The PDK used here is IHP SG13G2 with a modified .lib file: the timing, capacitance and power values were changed, while the .lef, .gds and wire RC files are unchanged. All results below are for the modified .lib, and differ from what the original PDK gives.

--- src/rtl/serial_adder.sv ---
// Bit-serial adder: one bit position per clock through a full-adder cell, carry held in a flop.
// Optional signed-overflow output is enabled by defining SERIAL_ADDER_OVF_EN.

module fulladder (
    input  logic x,
    input  logic y,
    input  logic cin,
    output logic s,
    output logic cout
);
    assign s    = x ^ y ^ cin;
    assign cout = (x & y) | (cin & (x ^ y));
endmodule

module serial_adder #(
    parameter int WIDTH = 8
) (
    input  logic             clk,
    input  logic             rst_n,
    input  logic             start,
    input  logic [WIDTH-1:0] a,
    input  logic [WIDTH-1:0] b,
    input  logic             cin,
    output logic             busy,
    output logic             done,
    output logic [WIDTH-1:0] sum,
`ifdef SERIAL_ADDER_OVF_EN
    output logic             ovf,
`endif
    output logic             cout
);
    localparam int CW = $clog2(WIDTH + 1);

    typedef enum logic [1:0] {IDLE, RUN, DONE} state_t;

    state_t           state;
    logic [WIDTH-1:0] ra, rb, rs;
    logic [WIDTH-1:0] rs_next;
    logic [CW-1:0]    cnt;
    logic             c;
    logic             fa_s, fa_cout;

    fulladder u_fa (
        .x    (ra[0]),
        .y    (rb[0]),
        .cin  (c),
        .s    (fa_s),
        .cout (fa_cout)
    );

    // New sum bit enters at the MSB; after WIDTH shifts bit 0 sits at rs[0].
    assign rs_next = WIDTH'({fa_s, rs} >> 1);

    always_ff @(posedge clk or negedge rst_n) begin
        if (!rst_n) begin
            state <= IDLE;
            busy  <= 1'b0;
            done  <= 1'b0;
            sum   <= '0;
            cout  <= 1'b0;
            ra    <= '0;
            rb    <= '0;
            rs    <= '0;
            c     <= 1'b0;
            cnt   <= '0;
`ifdef SERIAL_ADDER_OVF_EN
            ovf   <= 1'b0;
`endif
        end else begin
            case (state)
                IDLE, DONE: begin
                    done <= 1'b0;
                    if (start) begin
                        ra    <= a;
                        rb    <= b;
                        c     <= cin;
                        cnt   <= '0;
                        busy  <= 1'b1;
                        state <= RUN;
                    end else begin
                        busy  <= 1'b0;
                        state <= IDLE;
                    end
                end
                RUN: begin
                    ra  <= ra >> 1;
                    rb  <= rb >> 1;
                    rs  <= rs_next;
                    c   <= fa_cout;
                    cnt <= cnt + CW'(1);
                    if (cnt == CW'(WIDTH - 1)) begin
                        sum   <= rs_next;
                        cout  <= fa_cout;
`ifdef SERIAL_ADDER_OVF_EN
                        // c is the carry into the MSB during the last step.
                        ovf   <= c ^ fa_cout;
`endif
                        busy  <= 1'b0;
                        done  <= 1'b1;
                        state <= DONE;
                    end
                end
                default: begin
                    busy  <= 1'b0;
                    done  <= 1'b0;
                    state <= IDLE;
                end
            endcase
        end
    end
endmodule

--- config.mk ---
export PLATFORM = ihp-sg13g2
export DESIGN_NAME = serial_adder
export DESIGN_NICKNAME = d
export VERILOG_FILES = /design/src/rtl/serial_adder.sv
export SDC_FILE = /design/constraint.sdc
export NUM_CORES = 1
export LEC_CHECK = 0
export BUFFER_PORTS_ARGS = -buffer_cell sg13g2_buf_4
export CORE_MARGIN = 20
export CORE_UTILIZATION = 35
export CTS_BUF_LIST = sg13g2_buf_8 sg13g2_buf_16
export CTS_CLUSTER_DIAMETER = 150
export DETAILED_ROUTE_END_ITERATION = 6
export LIB_FILES = /design/modified/sg13g2_stdcell_typ_1p20V_25C.lib
export PLACE_DENSITY = 0.61
export SLEW_MARGIN = 0
export SYNTH_ARGS = -nofsm -noshare
export SYNTH_HDL_FRONTEND = slang
export SYNTH_SLANG_ARGS = --single-unit
--- constraint.sdc ---
create_clock -name clk -period 1.8 [get_ports clk]
set_clock_uncertainty 0.15 [all_clocks]
set_input_delay 0.27 -clock clk [delete_from_list [all_inputs] [get_ports clk]]
set_output_delay 0.27 -clock clk [all_outputs]
set_load 0.05 [all_outputs]
--- ihp-sg13g2_excerpts/config.mk ---
# From ihp-sg13g2/config.mk (excerpt)
# The design's config.mk overrides what is set with ?=.
export DONT_USE_CELLS += \
sg13g2_lgcp_1 \
sg13g2_sighold \
sg13g2_slgcp_1 \
sg13g2_dfrbp_2
export IO_PLACER_V ?= Metal2
export IO_PLACER_H ?= Metal3
export CORE_MARGIN ?= 17.5
export PLACE_DENSITY ?= 0.65
export MIN_ROUTING_LAYER    ?= Metal2
export MAX_ROUTING_LAYER    ?= Metal5
--- ihp-sg13g2_excerpts/tech.lef ---
# From ihp-sg13g2/lef/sg13g2_tech.lef (excerpt)
LAYER Metal1
  TYPE ROUTING ;
  DIRECTION HORIZONTAL ;
  PITCH 0.42 ;
  WIDTH 0.16 ;
END Metal1
LAYER Metal2
  TYPE ROUTING ;
  DIRECTION VERTICAL ;
  PITCH 0.48 ;
  WIDTH 0.20 ;
END Metal2
LAYER Metal3
  TYPE ROUTING ;
  DIRECTION HORIZONTAL ;
  PITCH 0.42 ;
  WIDTH 0.20 ;
END Metal3
LAYER Metal4
  TYPE ROUTING ;
  DIRECTION VERTICAL ;
  PITCH 0.48 ;
  WIDTH 0.20 ;
END Metal4
LAYER Metal5
  TYPE ROUTING ;
  DIRECTION HORIZONTAL ;
  PITCH 0.42 ;
  WIDTH 0.20 ;
END Metal5
# From ihp-sg13g2/lef/sg13g2_stdcell.lef (excerpt)
SITE CoreSite
  CLASS CORE ;
  SIZE 0.48 BY 3.78 ;
END CoreSite
--- ihp-sg13g2_excerpts/setRC.tcl ---
# From ihp-sg13g2/setRC.tcl (excerpt)
# kohm/um and pF/um, for estimates until the routed wires are extracted.
set_layer_rc -layer Metal2 -resistance 2.53519E-03 -capacitance 1.69121E-04
set_layer_rc -layer Metal3 -resistance 1.54329E-03 -capacitance 1.82832E-04
set_layer_rc -layer Metal4 -resistance 6.31424E-04 -capacitance 1.66454E-04
set_layer_rc -layer Metal5 -resistance 6.84051E-04 -capacitance 8.57431E-05
set_wire_rc -signal -resistance 2.07259E-03 -capacitance 1.73072E-04
set_wire_rc -clock -resistance 2.48603E-03 -capacitance 1.44812E-04
--- ihp-sg13g2_excerpts/modified/cells.lib ---
/* modified .lib: these are not the original PDK's values */
/* An excerpt, not the whole library; the values are the modified ones that the flow read. Cells:
   for some kinds of gate, the type with the most total area after synthesis of run 1. Some cells of
   the worst setup path after layout of run 1 are included. Some of that path's arcs have their
   delay table, with only the index points near the path's slews and loads. Of an arc's conditions,
   only those that set its delay on the path are kept. The other tables are samples, cut to their
   first index points. Other cells, attributes and tables are omitted. */
/* /design/modified/sg13g2_stdcell_typ_1p20V_25C.lib (modified) */
library (sg13g2_stdcell_typ_1p20V_25C) {
  delay_model : table_lookup;
  capacitive_load_unit (1,pf);
  leakage_power_unit : "1pW";
  time_unit : "1ns";
  voltage_unit : "1V";
  nom_voltage : 1.2;
  power_lut_template (POWER_7x7ds1) {
    variable_1 : input_transition_time;
    variable_2 : total_output_net_capacitance;
  }
  lu_table_template (TIMING_DELAY_7x7ds1) {
    variable_1 : input_net_transition;
    variable_2 : total_output_net_capacitance;
  }
  power_lut_template (passive_POWER_7x1ds1) {
    variable_1 : input_transition_time;
  }
  cell (sg13g2_a21o_1) {
    area : 12.7008;
    cell_leakage_power : 72.8162;
    pin (X) {
      direction : "output";
      function : "((A1*A2)+B1)";
      max_capacitance : 0.3;
      timing () {
        related_pin : "A1";
        timing_sense : positive_unate;
        timing_type : combinational;
        cell_rise (TIMING_DELAY_7x7ds1) {
          index_1 ("0.0186, 0.0966, 0.174");
          index_2 ("0.001, 0.0234");
          values ( \
            "0.0880379, 0.165091", \
            "0.127141, 0.20433", \
            "0.154853, 0.233267" \
          );
        }
      }
    }
    pin (A1) {
      direction : "input";
      capacitance : 0.00288063;
      rise_capacitance : 0.00287258;
      fall_capacitance : 0.0028887;
    }
    pin (A2) {
      direction : "input";
      capacitance : 0.00297578;
      rise_capacitance : 0.00302247;
      fall_capacitance : 0.00292908;
    }
    pin (B1) {
      direction : "input";
      capacitance : 0.00278953;
      rise_capacitance : 0.00285772;
      fall_capacitance : 0.00272135;
    }
  }
  cell (sg13g2_buf_1) {
    area : 7.2576;
    pin (X) {
      direction : "output";
      function : "A";
      max_capacitance : 0.3;
      timing () {
        related_pin : "A";
        timing_sense : positive_unate;
        timing_type : combinational;
        cell_rise (TIMING_DELAY_7x7ds1) {
          index_1 ("0.0966, 0.174, 0.3294, 0.6408");
          index_2 ("0.039, 0.0648");
          values ( \
            "0.173588, 0.238221", \
            "0.192909, 0.257651", \
            "0.221567, 0.286017", \
            "0.262905, 0.327273" \
          );
        }
      }
    }
    pin (A) {
      direction : "input";
      capacitance : 0.00219549;
      rise_capacitance : 0.00222395;
      fall_capacitance : 0.00216703;
    }
  }
  cell (sg13g2_buf_2) {
    area : 9.072;
    cell_leakage_power : 103.481;
    pin (X) {
      direction : "output";
      function : "A";
      max_capacitance : 0.6;
    }
    pin (A) {
      direction : "input";
      capacitance : 0.00254068;
      rise_capacitance : 0.00258311;
      fall_capacitance : 0.00249825;
    }
  }
  cell (sg13g2_dfrbpq_1) {
    area : 48.9888;
    cell_leakage_power : 418.623;
    pin (Q) {
      direction : "output";
      function : "IQ";
      max_capacitance : 0.3;
      timing () {
        related_pin : "CLK";
        timing_sense : non_unate;
        timing_type : rising_edge;
        cell_rise (TIMING_DELAY_7x7ds1) {
          index_1 ("0.0186, 0.0966");
          index_2 ("0.0234, 0.039, 0.0648");
          values ( \
            "0.230418, 0.275467, 0.350212", \
            "0.27009, 0.315259, 0.389632" \
          );
        }
      }
    }
    pin (CLK) {
      direction : "input";
      capacitance : 0.00252041;
      rise_capacitance : 0.00270211;
      fall_capacitance : 0.00230842;
      internal_power () {
        rise_power (passive_POWER_7x1ds1) {
          index_1 ("0.0186, 0.0966, 0.174");
          values ( \
            "0.0113782, 0.0109803, 0.0110075" \
          );
        }
      }
    }
    pin (D) {
      direction : "input";
      capacitance : 0.00129185;
      rise_capacitance : 0.00128267;
      fall_capacitance : 0.00130105;
    }
    pin (RESET_B) {
      direction : "input";
      capacitance : 0.00462886;
      rise_capacitance : 0.0046379;
      fall_capacitance : 0.00462133;
    }
    ff (IQ,IQN) {
      clear : "RESET_B'";
      clocked_on : "CLK";
      next_state : "D";
    }
  }
  cell (sg13g2_inv_1) {
    area : 5.4432;
    cell_leakage_power : 34.6518;
    pin (Y) {
      direction : "output";
      function : "!(A)";
      max_capacitance : 0.3;
      timing () {
        related_pin : "A";
        timing_sense : negative_unate;
        timing_type : combinational;
        cell_rise (TIMING_DELAY_7x7ds1) {
          index_1 ("0.0186, 0.0966, 0.174");
          index_2 ("0.001, 0.0234");
          values ( \
            "0.0267341, 0.110366", \
            "0.0517834, 0.165593", \
            "0.0642971, 0.209339" \
          );
        }
      }
    }
    pin (A) {
      direction : "input";
      capacitance : 0.0028101;
      rise_capacitance : 0.00286082;
      fall_capacitance : 0.0027594;
    }
  }
  cell (sg13g2_mux2_1) {
    area : 18.144;
    cell_leakage_power : 108.389;
    pin (X) {
      direction : "output";
      function : "(!S*A0)+(S*A1)";
      max_capacitance : 0.3;
      timing () {
        related_pin : "S";
        timing_sense : negative_unate;
        timing_type : combinational;
        when : "(A0 * !A1)";
        cell_fall (TIMING_DELAY_7x7ds1) {
          index_1 ("0.0966, 0.174, 0.3294, 0.6408");
          index_2 ("0.001, 0.0234");
          values ( \
            "0.187471, 0.259417", \
            "0.21066, 0.282477", \
            "0.243922, 0.315842", \
            "0.292575, 0.36452" \
          );
        }
      }
      internal_power () {
        related_pin : "S";
        rise_power (POWER_7x7ds1) {
          index_1 ("0.0186, 0.0966");
          index_2 ("0.001, 0.0234, 0.039");
          values ( \
            "0.0127982, 0.0133349, 0.0133737", \
            "0.0126695, 0.0131789, 0.0132612" \
          );
        }
      }
    }
    pin (A0) {
      direction : "input";
      capacitance : 0.00278055;
      rise_capacitance : 0.00282301;
      fall_capacitance : 0.00273808;
    }
    pin (A1) {
      direction : "input";
      capacitance : 0.00288461;
      rise_capacitance : 0.0029269;
      fall_capacitance : 0.00284232;
    }
    pin (S) {
      direction : "input";
      capacitance : 0.00505031;
      rise_capacitance : 0.00509659;
      fall_capacitance : 0.00500403;
    }
  }
  cell (sg13g2_nand3_1) {
    area : 9.072;
    cell_leakage_power : 40.105;
    pin (Y) {
      direction : "output";
      function : "!(A*B*C)";
      max_capacitance : 0.3;
      timing () {
        related_pin : "B";
        timing_sense : negative_unate;
        timing_type : combinational;
        cell_fall (TIMING_DELAY_7x7ds1) {
          index_1 ("0.0966, 0.174, 0.3294");
          index_2 ("0.001, 0.0234");
          values ( \
            "0.126881, 0.356904", \
            "0.154299, 0.407378", \
            "0.191267, 0.493643" \
          );
        }
      }
      internal_power () {
        related_pin : "C";
        rise_power (POWER_7x7ds1) {
          index_1 ("0.0186, 0.0966");
          index_2 ("0.001, 0.0234, 0.039");
          values ( \
            "0.00405136, 0.0040719, 0.00400365", \
            "0.00368563, 0.0038881, 0.00387811" \
          );
        }
      }
    }
    pin (A) {
      direction : "input";
      capacitance : 0.00270698;
      rise_capacitance : 0.0027408;
      fall_capacitance : 0.00267317;
    }
    pin (B) {
      direction : "input";
      capacitance : 0.00282892;
      rise_capacitance : 0.00292802;
      fall_capacitance : 0.00272983;
    }
    pin (C) {
      direction : "input";
      capacitance : 0.00280042;
      rise_capacitance : 0.00291423;
      fall_capacitance : 0.0026866;
    }
  }
  cell (sg13g2_nor2b_1) {
    area : 9.072;
    cell_leakage_power : 59.9187;
    pin (Y) {
      direction : "output";
      function : "!(A+!B_N)";
      max_capacitance : 0.3;
    }
    pin (A) {
      direction : "input";
      capacitance : 0.00271884;
      rise_capacitance : 0.00278756;
      fall_capacitance : 0.00265011;
    }
    pin (B_N) {
      direction : "input";
      capacitance : 0.00210731;
      rise_capacitance : 0.0021354;
      fall_capacitance : 0.00207924;
    }
  }
  cell (sg13g2_nor3_2) {
    area : 16.3296;
    pin (Y) {
      direction : "output";
      function : "!(A+B+C)";
      max_capacitance : 0.6;
      timing () {
        related_pin : "C";
        timing_sense : negative_unate;
        timing_type : combinational;
        cell_rise (TIMING_DELAY_7x7ds1) {
          index_1 ("0.174, 0.3294, 0.6408");
          index_2 ("0.001, 0.0468");
          values ( \
            "0.134066, 0.501517", \
            "0.165421, 0.596493", \
            "0.210733, 0.751853" \
          );
        }
      }
    }
    pin (A) {
      direction : "input";
      capacitance : 0.00535651;
      rise_capacitance : 0.00529534;
      fall_capacitance : 0.00541769;
    }
    pin (B) {
      direction : "input";
      capacitance : 0.00534917;
      rise_capacitance : 0.00534764;
      fall_capacitance : 0.0053507;
    }
    pin (C) {
      direction : "input";
      capacitance : 0.00518182;
      rise_capacitance : 0.00534113;
      fall_capacitance : 0.0050225;
    }
  }
  cell (sg13g2_o21ai_1) {
    area : 9.072;
    cell_leakage_power : 103.845;
    pin (Y) {
      direction : "output";
      function : "!((A1+A2)*B1)";
      max_capacitance : 0.3;
      timing () {
        related_pin : "A1";
        timing_sense : negative_unate;
        timing_type : combinational;
        cell_rise (TIMING_DELAY_7x7ds1) {
          index_1 ("0.0186, 0.0966");
          index_2 ("0.001, 0.0234");
          values ( \
            "0.0688467, 0.230336", \
            "0.0982087, 0.263713" \
          );
        }
      }
    }
    pin (A1) {
      direction : "input";
      capacitance : 0.00306811;
      rise_capacitance : 0.0031524;
      fall_capacitance : 0.00298382;
    }
    pin (A2) {
      direction : "input";
      capacitance : 0.00303995;
      rise_capacitance : 0.00321006;
      fall_capacitance : 0.00286983;
    }
    pin (B1) {
      direction : "input";
      capacitance : 0.00292076;
      rise_capacitance : 0.00300265;
      fall_capacitance : 0.00283887;
    }
  }
  cell (sg13g2_xnor2_1) {
    area : 14.5152;
    cell_leakage_power : 107.122;
    pin (Y) {
      direction : "output";
      function : "!(A^B)";
      max_capacitance : 0.3;
      timing () {
        related_pin : "A";
        timing_sense : non_unate;
        timing_type : combinational;
        cell_rise (TIMING_DELAY_7x7ds1) {
          index_1 ("0.0186, 0.0966, 0.174");
          index_2 ("0.001, 0.0234");
          values ( \
            "0.0810502, 0.277758", \
            "0.122087, 0.325689", \
            "0.14758, 0.367087" \
          );
        }
      }
    }
    pin (A) {
      direction : "input";
      capacitance : 0.00719589;
      rise_capacitance : 0.00723837;
      fall_capacitance : 0.00715341;
    }
    pin (B) {
      direction : "input";
      capacitance : 0.00651304;
      rise_capacitance : 0.0065403;
      fall_capacitance : 0.00648577;
    }
  }
}
The following results are with the modified .lib, not the original.
* The excerpt's cells in the synthesized netlist of run 1
Cells by type:
- dfrbpq_1 | number 39, area of all instances 1910.6 um^2
- mux2_1 | number 45, area of all instances 816.5 um^2
- nand3_1 | number 7, area of all instances 63.5 um^2
- o21ai_1 | number 6, area of all instances 54.4 um^2
- xnor2_1 | number 2, area of all instances 29.0 um^2
- buf_2 | number 3, area of all instances 27.2 um^2
- a21o_1 | number 2, area of all instances 25.4 um^2
- buf_1 | number 3, area of all instances 21.8 um^2
- nor2b_1 | number 2, area of all instances 18.1 um^2
- nor3_2 | number 1, area of all instances 16.3 um^2
- inv_1 | number 2, area of all instances 10.9 um^2
- types not in the excerpt (7) | number 13, area of all instances 139.7 um^2
- total | number 125, area of all instances 3133.5 um^2

* Worst setup path after layout of run 1, arc by arc
With extracted wires. A load is pins plus wire; the timer also models wire resistance, so a delay can differ from the table's value at that load.
Launch: path kind register -> register, clock arrival at the launching flip-flop 0.1454 ns
Arc by arc:
- dfrbpq_1 | arc CLK to Q, transitions rise to rise, input wire delay 0.0000 ns, input transition 0.0221 ns, load 0.0261 pF, cell delay 0.2398 ns, arrival at the output 0.3852 ns
- nand3_1 | arc B to Y, transitions rise to fall, input wire delay 0.0002 ns, input transition 0.1160 ns, load 0.0174 pF, cell delay 0.3062 ns, arrival at the output 0.6916 ns
- nor3_2 | arc C to Y, transitions fall to rise, input wire delay 0.0001 ns, input transition 0.2681 ns, load 0.0117 pF, cell delay 0.2481 ns, arrival at the output 0.9398 ns
- buf_1 | arc A to X, transitions rise to rise, input wire delay 0.0001 ns, input transition 0.2202 ns, load 0.0523 pF, cell delay 0.2342 ns, arrival at the output 1.1741 ns
- mux2_1 | arc S to X, transitions rise to fall, input wire delay 0.0007 ns, input transition 0.1962 ns, load 0.0047 pF, cell delay 0.2274 ns, arrival at the output 1.4022 ns
End of the path: arrival time 1.4022 ns, required time 1.6708 ns, setup slack 0.2686 ns

The following results are with the modified .lib, not the original.
==> out/metrics.yaml, run 1 <==
status: "finished clean"
dp_hpwl_um: 3755
cts_tree: "done"
crit_path_top_delay_cell: "nand3_1"
worstHoldStart: "a[7]"
synthFlopType: "dfrbpq_1"
yosys.area.top_type: "dfrbpq_1"
initial_utilization_pct: 36.71
reg2reg_slack_ns: 0.27
synth-seq-area-share_pct: 60.97
dr_total_vias: 1070
p_int_uw: 3164
cts_resized: 0
cp.required_ns: 1.67
ys_warn_count: 1
p_sw_uw: 831.4
synthCells: 125
cts_htree_levels: 3
crit_path_start_kind: "flop"
r2r_cells: 4
worstSkewPairLatency_ns: 0.15
p_seq_share_pct: 47.9
switching_share_pct: 20.81
hold_violations: 0
grt_max_degree: 9
drv_fanout: 0
dp_slack_ns: 0.2885
rsz0062_at_grt: "no"
numCtsBuffers: 9
core_um2: 8535
cts.sinks: 39
seq_area_um2: 1911
leakage_uw: 0.2193
hold_end: "ra[7]"
max_stage_delay_ns: 0.31
final_util_pct: 44.96
hold_class: "in2reg"
synth_area_per_cell_um2: 25.07
vias_per_cell: 6.114
drive_above_1_share_pct: 23.43
dieWidth_um: 134.6
syn_nets: 145
clockBufferDepth: 2
critPathBufInv: 1
hold_ws_ns: 0.1605
die_area_um2: 18120
pwr-share-clk_pct: 18.9
yosys-top-cells-area: "dfrbpq_1 (61%), mux2_1 (26%), nand3_1 (2.0%)"
avgRoutedWirePerCell_um: 27.81
drt-total-wl_um: 4867
dieHeight_um: 134.6
dr.pass1.iters: 4
path_class: "reg2reg"
maxSlewHeadroom_pct: 89.31
finalMaxSlewViolations: 0
finalWeightedCongestion: 0.4908
worst_slack_ns: 0.2686
rr_startpoint: "cnt[0]"
cts-hold-fix-buffers: 0
dpl.cell_count: 165
nets: 196
n_tap_cell: 0
synth_top_area_share_pct: 60.97
combPwrFrac_pct: 33.2
track_usage_pct: 4.098
wl_metal2_um: 2643
drc: 0
antenna_found_initial: 0
grt_pass1_vias: 1207
synth_most_common_cell: "mux2_1"
drv_cap: 0
grt_pass1_wl_um: 7876
portBuffers: 30
r2r-end: "sum[6]"
tightest_slew_ns: 0.2681
endpoint_kind: "flop"
cts_root_buf: "buf_8"
instances_no_fill: 175
fmax_ghz: 0.6530
routed-wl-metal3_um: 2192
worstPathCellList: "nand3_1 -> nor3_2 -> buf_1 -> mux2_1"
metal4_length_um: 31
crit_fanout: 8
setup_viol_count_final: 0
critPathTopFamily: "simple AND/OR/NAND/NOR gates"
rows: 24
pwr_density_cell_nw_per_um2: 1041
n_fill_cell: 484
period_share_pct: 85.08
yosysUniqueCellTypes: 18
syn2layout_area_growth_pct: 22.47
vdd_drop_max_uv: 5090
drtAntennaViolNets: 0
whs_path_depth: 3
multiInputGateArea_um2: 1139
post_synth_instance_area_um2: 3133
insertedDiodeCount: 0
num_io_pins: 31
final.min_clock_period_ns: 1.531
fin_setup_tns_ns: 0
cts_setup_buffers: 0
clk_pin_slew_ns: 0.02
synthTopCellsByCount: "mux2_1 (45), dfrbpq_1 (39), nand3_1 (7), o21ai_1 (6), nand2_1 (5)"
overflow: 0
ys_seq_elements: 39
crit_arrival_ns: 1.40
drt_iter0_drc: 27
worst max-delay path by stage:
stage,startpoint,to,depth (start not counted)
floorplan,state[0],cnt[2],3
global placement,cnt[0],sum[7],4
detailed placement,cnt[0],sum[6],4
CTS,cnt[0],sum[6],4
global route,cnt[0],sum[6],4
finish,cnt[0],sum[6],4
registers in the layout, summed over array words and instances, names as in the netlist:
name and count:
cout 1, state 1, rs 7, done 1, ra 8, sum 8, rb 8, c 1
cnt 4
per-stage QoR:
| stage | total power (uW) | cell area (um^2) |
|---|---|---|
| floorplan | 2898 | 3133 |
| global placement | 3233 | 3620 |
| detailed placement | 3260 | 3620 |
| CTS | 4036 | 3837 |
| global route | 4162 | 3837 |
| finish | 3995 | 3837 |
cells in the final DEF, fill, tap and decap left out:
cell / count
mux2_1: 45
dfrbpq_1: 39
buf_4: 30
buf_1: 17
buf_8: 9
nand3_1: 7
o21ai_1: 6
nand2_1: 5
inv_1: 3
nand2b_1: 2
nor2b_1: 2
xnor2_1: 2
a21o_1: 2
a21oi_1: 2
nor3_2: 1
xor2_1: 1
nor3_1: 1
mux2_2: 1
logic make-up (layout without fill, tap and decap cells):
family / after synthesis / in the layout / synth area share, %
xor gates and xnor gates: 3 / 3 / 1.390
buffers and inverters: 9 / 59 / 2.664
muxes: 46 / 46 / 26.69
and+or+nand+nor: 18 / 18 / 5.153
AOI/OAI and AO/OA: 10 / 10 / 3.127
DFF: 39 / 39 / 60.97
power groups by stage:
stage	logic, uW	clock network [uW]	registers, uW
finish	1330	755	1910
global route	1410	803	1950
CTS	1350	771	1920
detailed placement	1330	0	1930
global placement	1320	0	1910
floorplan	857	0	2040
metal layers:
metal | GRT usage, % | share of wire, % | up-vias
Metal4 | 0 | 0.64 | 0
Metal3 | 6.487 | 45 | 9
Metal2 | 10.39 | 54 | 482
Metal5 | 0 | 0 | -
Metal1 | - | - | 579
tightest hold or removal path, stage by stage:
cell     delay, ns
buf_4         0.05
inv_1         0.03
o21ai_1       0.06
cell type report:
type                       count  area share (%)
sequential                    39           49.79
clock buffer                   9           5.532
clock inverter                 1          0.1418
multi-input combinational     77           29.69
timing repair buffer          47           14.56
inverter                       2          0.2837
(Power assumes the default switching activity.)
==> run 2, diff against run 1 <==
- CORE_UTILIZATION: 35 -> 55
- PLACE_DENSITY: 0.61 -> 0.87
The following results are with the modified .lib, not the original.
==> out/metrics.yaml, run 2 (synthesis gave the netlist of run 1 again) <==
status: "finished clean"
drv_fanout: 0  # unchanged
insertedDiodeCount: 0  # unchanged
pwr_density_cell_nw_per_um2: 1047  # +0.53%
routed-wl-metal3_um: 1938  # -12%
cts_setup_buffers: 0  # unchanged
path_class: "reg2reg"
clk_pin_slew_ns: 0.02  # about the same
hold_class: "in2reg"
wl_metal2_um: 2859  # +8.2%
dieHeight_um: 115.5  # -14%
clockBufferDepth: 2  # unchanged
leakage_uw: 0.08519  # -61%
mostFrequentLayoutCells: "mux2_1 (45), dfrbpq_1 (39), buf_4 (30), buf_1 (16), buf_8 (9)"
nets: 195  # -0.51%
cts_resized: 0  # unchanged
reg_top3: "ra x8, rb x8, sum x8"
max_stage_delay_ns: 0.36  # +0.05 ns
setup_viol_count_final: 0  # unchanged
drive_above_1_share_pct: 23.56  # +0.13 points
numCtsBuffers: 9  # unchanged
initial_utilization_pct: 58.27  # +22 points
cts_root_buf: "buf_8"
drv_cap: 0  # unchanged
cts.sinks: 39  # unchanged
crit_path_start_kind: "flop"
dp_hpwl_um: 3839  # +2.2%
die_area_um2: 13340  # -26%
grt_pass1_vias: 1191  # -1.3%
grt_max_degree: 9  # unchanged
crit_arrival_ns: 1.42  # +0.02 ns
vias_per_cell: 6.333  # +3.6%
dieWidth_um: 115.5  # -14%
num_io_pins: 31  # unchanged
finalWeightedCongestion: 0.4921  # +0.26%
fin_setup_tns_ns: 0  # unchanged
overflow: 0  # unchanged
vdd_drop_max_uv: 9225  # +81%
maxSlewHeadroom_pct: 86.71  # -2.6 points
crit_fanout: 7  # -1
drc: 0  # unchanged
fmax_ghz: 0.6442  # -1.3%
dp_slack_ns: 0.2664  # -0.02210 ns
tightest_slew_ns: 0.3332  # +0.06504 ns
worstPathCellList: "nand3_1 -> nor3_2 -> buf_1 -> mux2_1"
drt-total-wl_um: 4918  # +1.0%
worst_slack_ns: 0.2478  # -0.02076 ns
cts_htree_levels: 3  # unchanged
crit_path_top_delay_cell: "nand3_1"
grt_pass1_wl_um: 7984  # +1.4%
worstSkewPairLatency_ns: 0.15  # about the same
cts-hold-fix-buffers: 0  # unchanged
rsz0062_at_grt: "no"
cts_tree: "done"
p_total_uw: 4009  # +0.34%
n_tap_cell: 0  # unchanged
final_common_cell: "mux2_1"
dr.pass1.iters: 4  # unchanged
avgRoutedWirePerCell_um: 28.26  # +1.6%
syn2layout_area_growth_pct: 22.24
hold_violations: 0  # unchanged
core_um2: 5378  # -37%
cp.required_ns: 1.67  # about the same
drtAntennaViolNets: 0  # unchanged
metal4_length_um: 120  # +290%
period_share_pct: 86.23  # +1.2 points
endpoint_kind: "flop"
portBuffers: 30  # unchanged
final.min_clock_period_ns: 1.552  # +0.02076 ns
dr_total_vias: 1102  # +3.0%
finalMaxSlewViolations: 0  # unchanged
rows: 19  # -21%
drt_iter0_drc: 49  # +81%
antenna_found_initial: 0  # unchanged
reg2reg_slack_ns: 0.25  # -0.02 ns
track_usage_pct: 5.522  # +1.4 points
## run 2: cell types whose count changed in the layout (fill, tap and decap cells not counted)
cell,delta
buf_1,-1
## run 2: worst paths after layout
check                        from    end  cells after the start
max                        cnt[0]   cout                      4
min                          b[7]  rb[7]                      3
max reg2reg                cnt[0]   cout                      4
min reg2reg                 rb[7]  rb[7]                      2
max in group asynchronous   rst_n  ra[3]                      3
min in group asynchronous   rst_n  rs[7]                      1
## run 2: report_power, final
part	total [uW]	switching (uW)	internal, uW
combinational	1340	484	852
sequential	1910	158	1750
clock	760	208	552
## run 2: per-layer routing
metal	vias to the layer above	part of all wire, %	GRT usage, %
Metal1	573	-	-
Metal2	511	58	15.88
Metal3	18	39	7.349
Metal4	0	2.4	0
Metal5	-	0	0
## run 2: worst max-delay path: cells and delay by family, from the launching register on
kind,cells,cell delay (ns)
buf+inv,1,0.22
mux,1,0.22
flops,1,0.24
simple gates,2,0.59
## run 2: metrics by stage
stage / instance area (um^2) / cells / util [%] / hold slack, ns
3_3_place_gp: 3612 / 164 / 67.17 / 0.1493
3_5_place_dp: 3612 / 164 / 67.17 / 0.1700
6_report: 3830 / 174 / 71.22 / 0.1532
2_1_floorplan: 3133 / 125 / - / 0.1372
5_1_grt: 3830 / 174 / 71.22 / 0.1536
4_1_cts: 3830 / 174 / 71.22 / 0.1469
## run 2: cell type report
cell class	instances	area (um^2)
flip-flops and latches	39	1911
fillers	227	1548
multi-input cells	77	1139
repair buffers	46	551.6
clock buffers	9	212.3
inverters	2	10.89
clock inverters	1	5.443
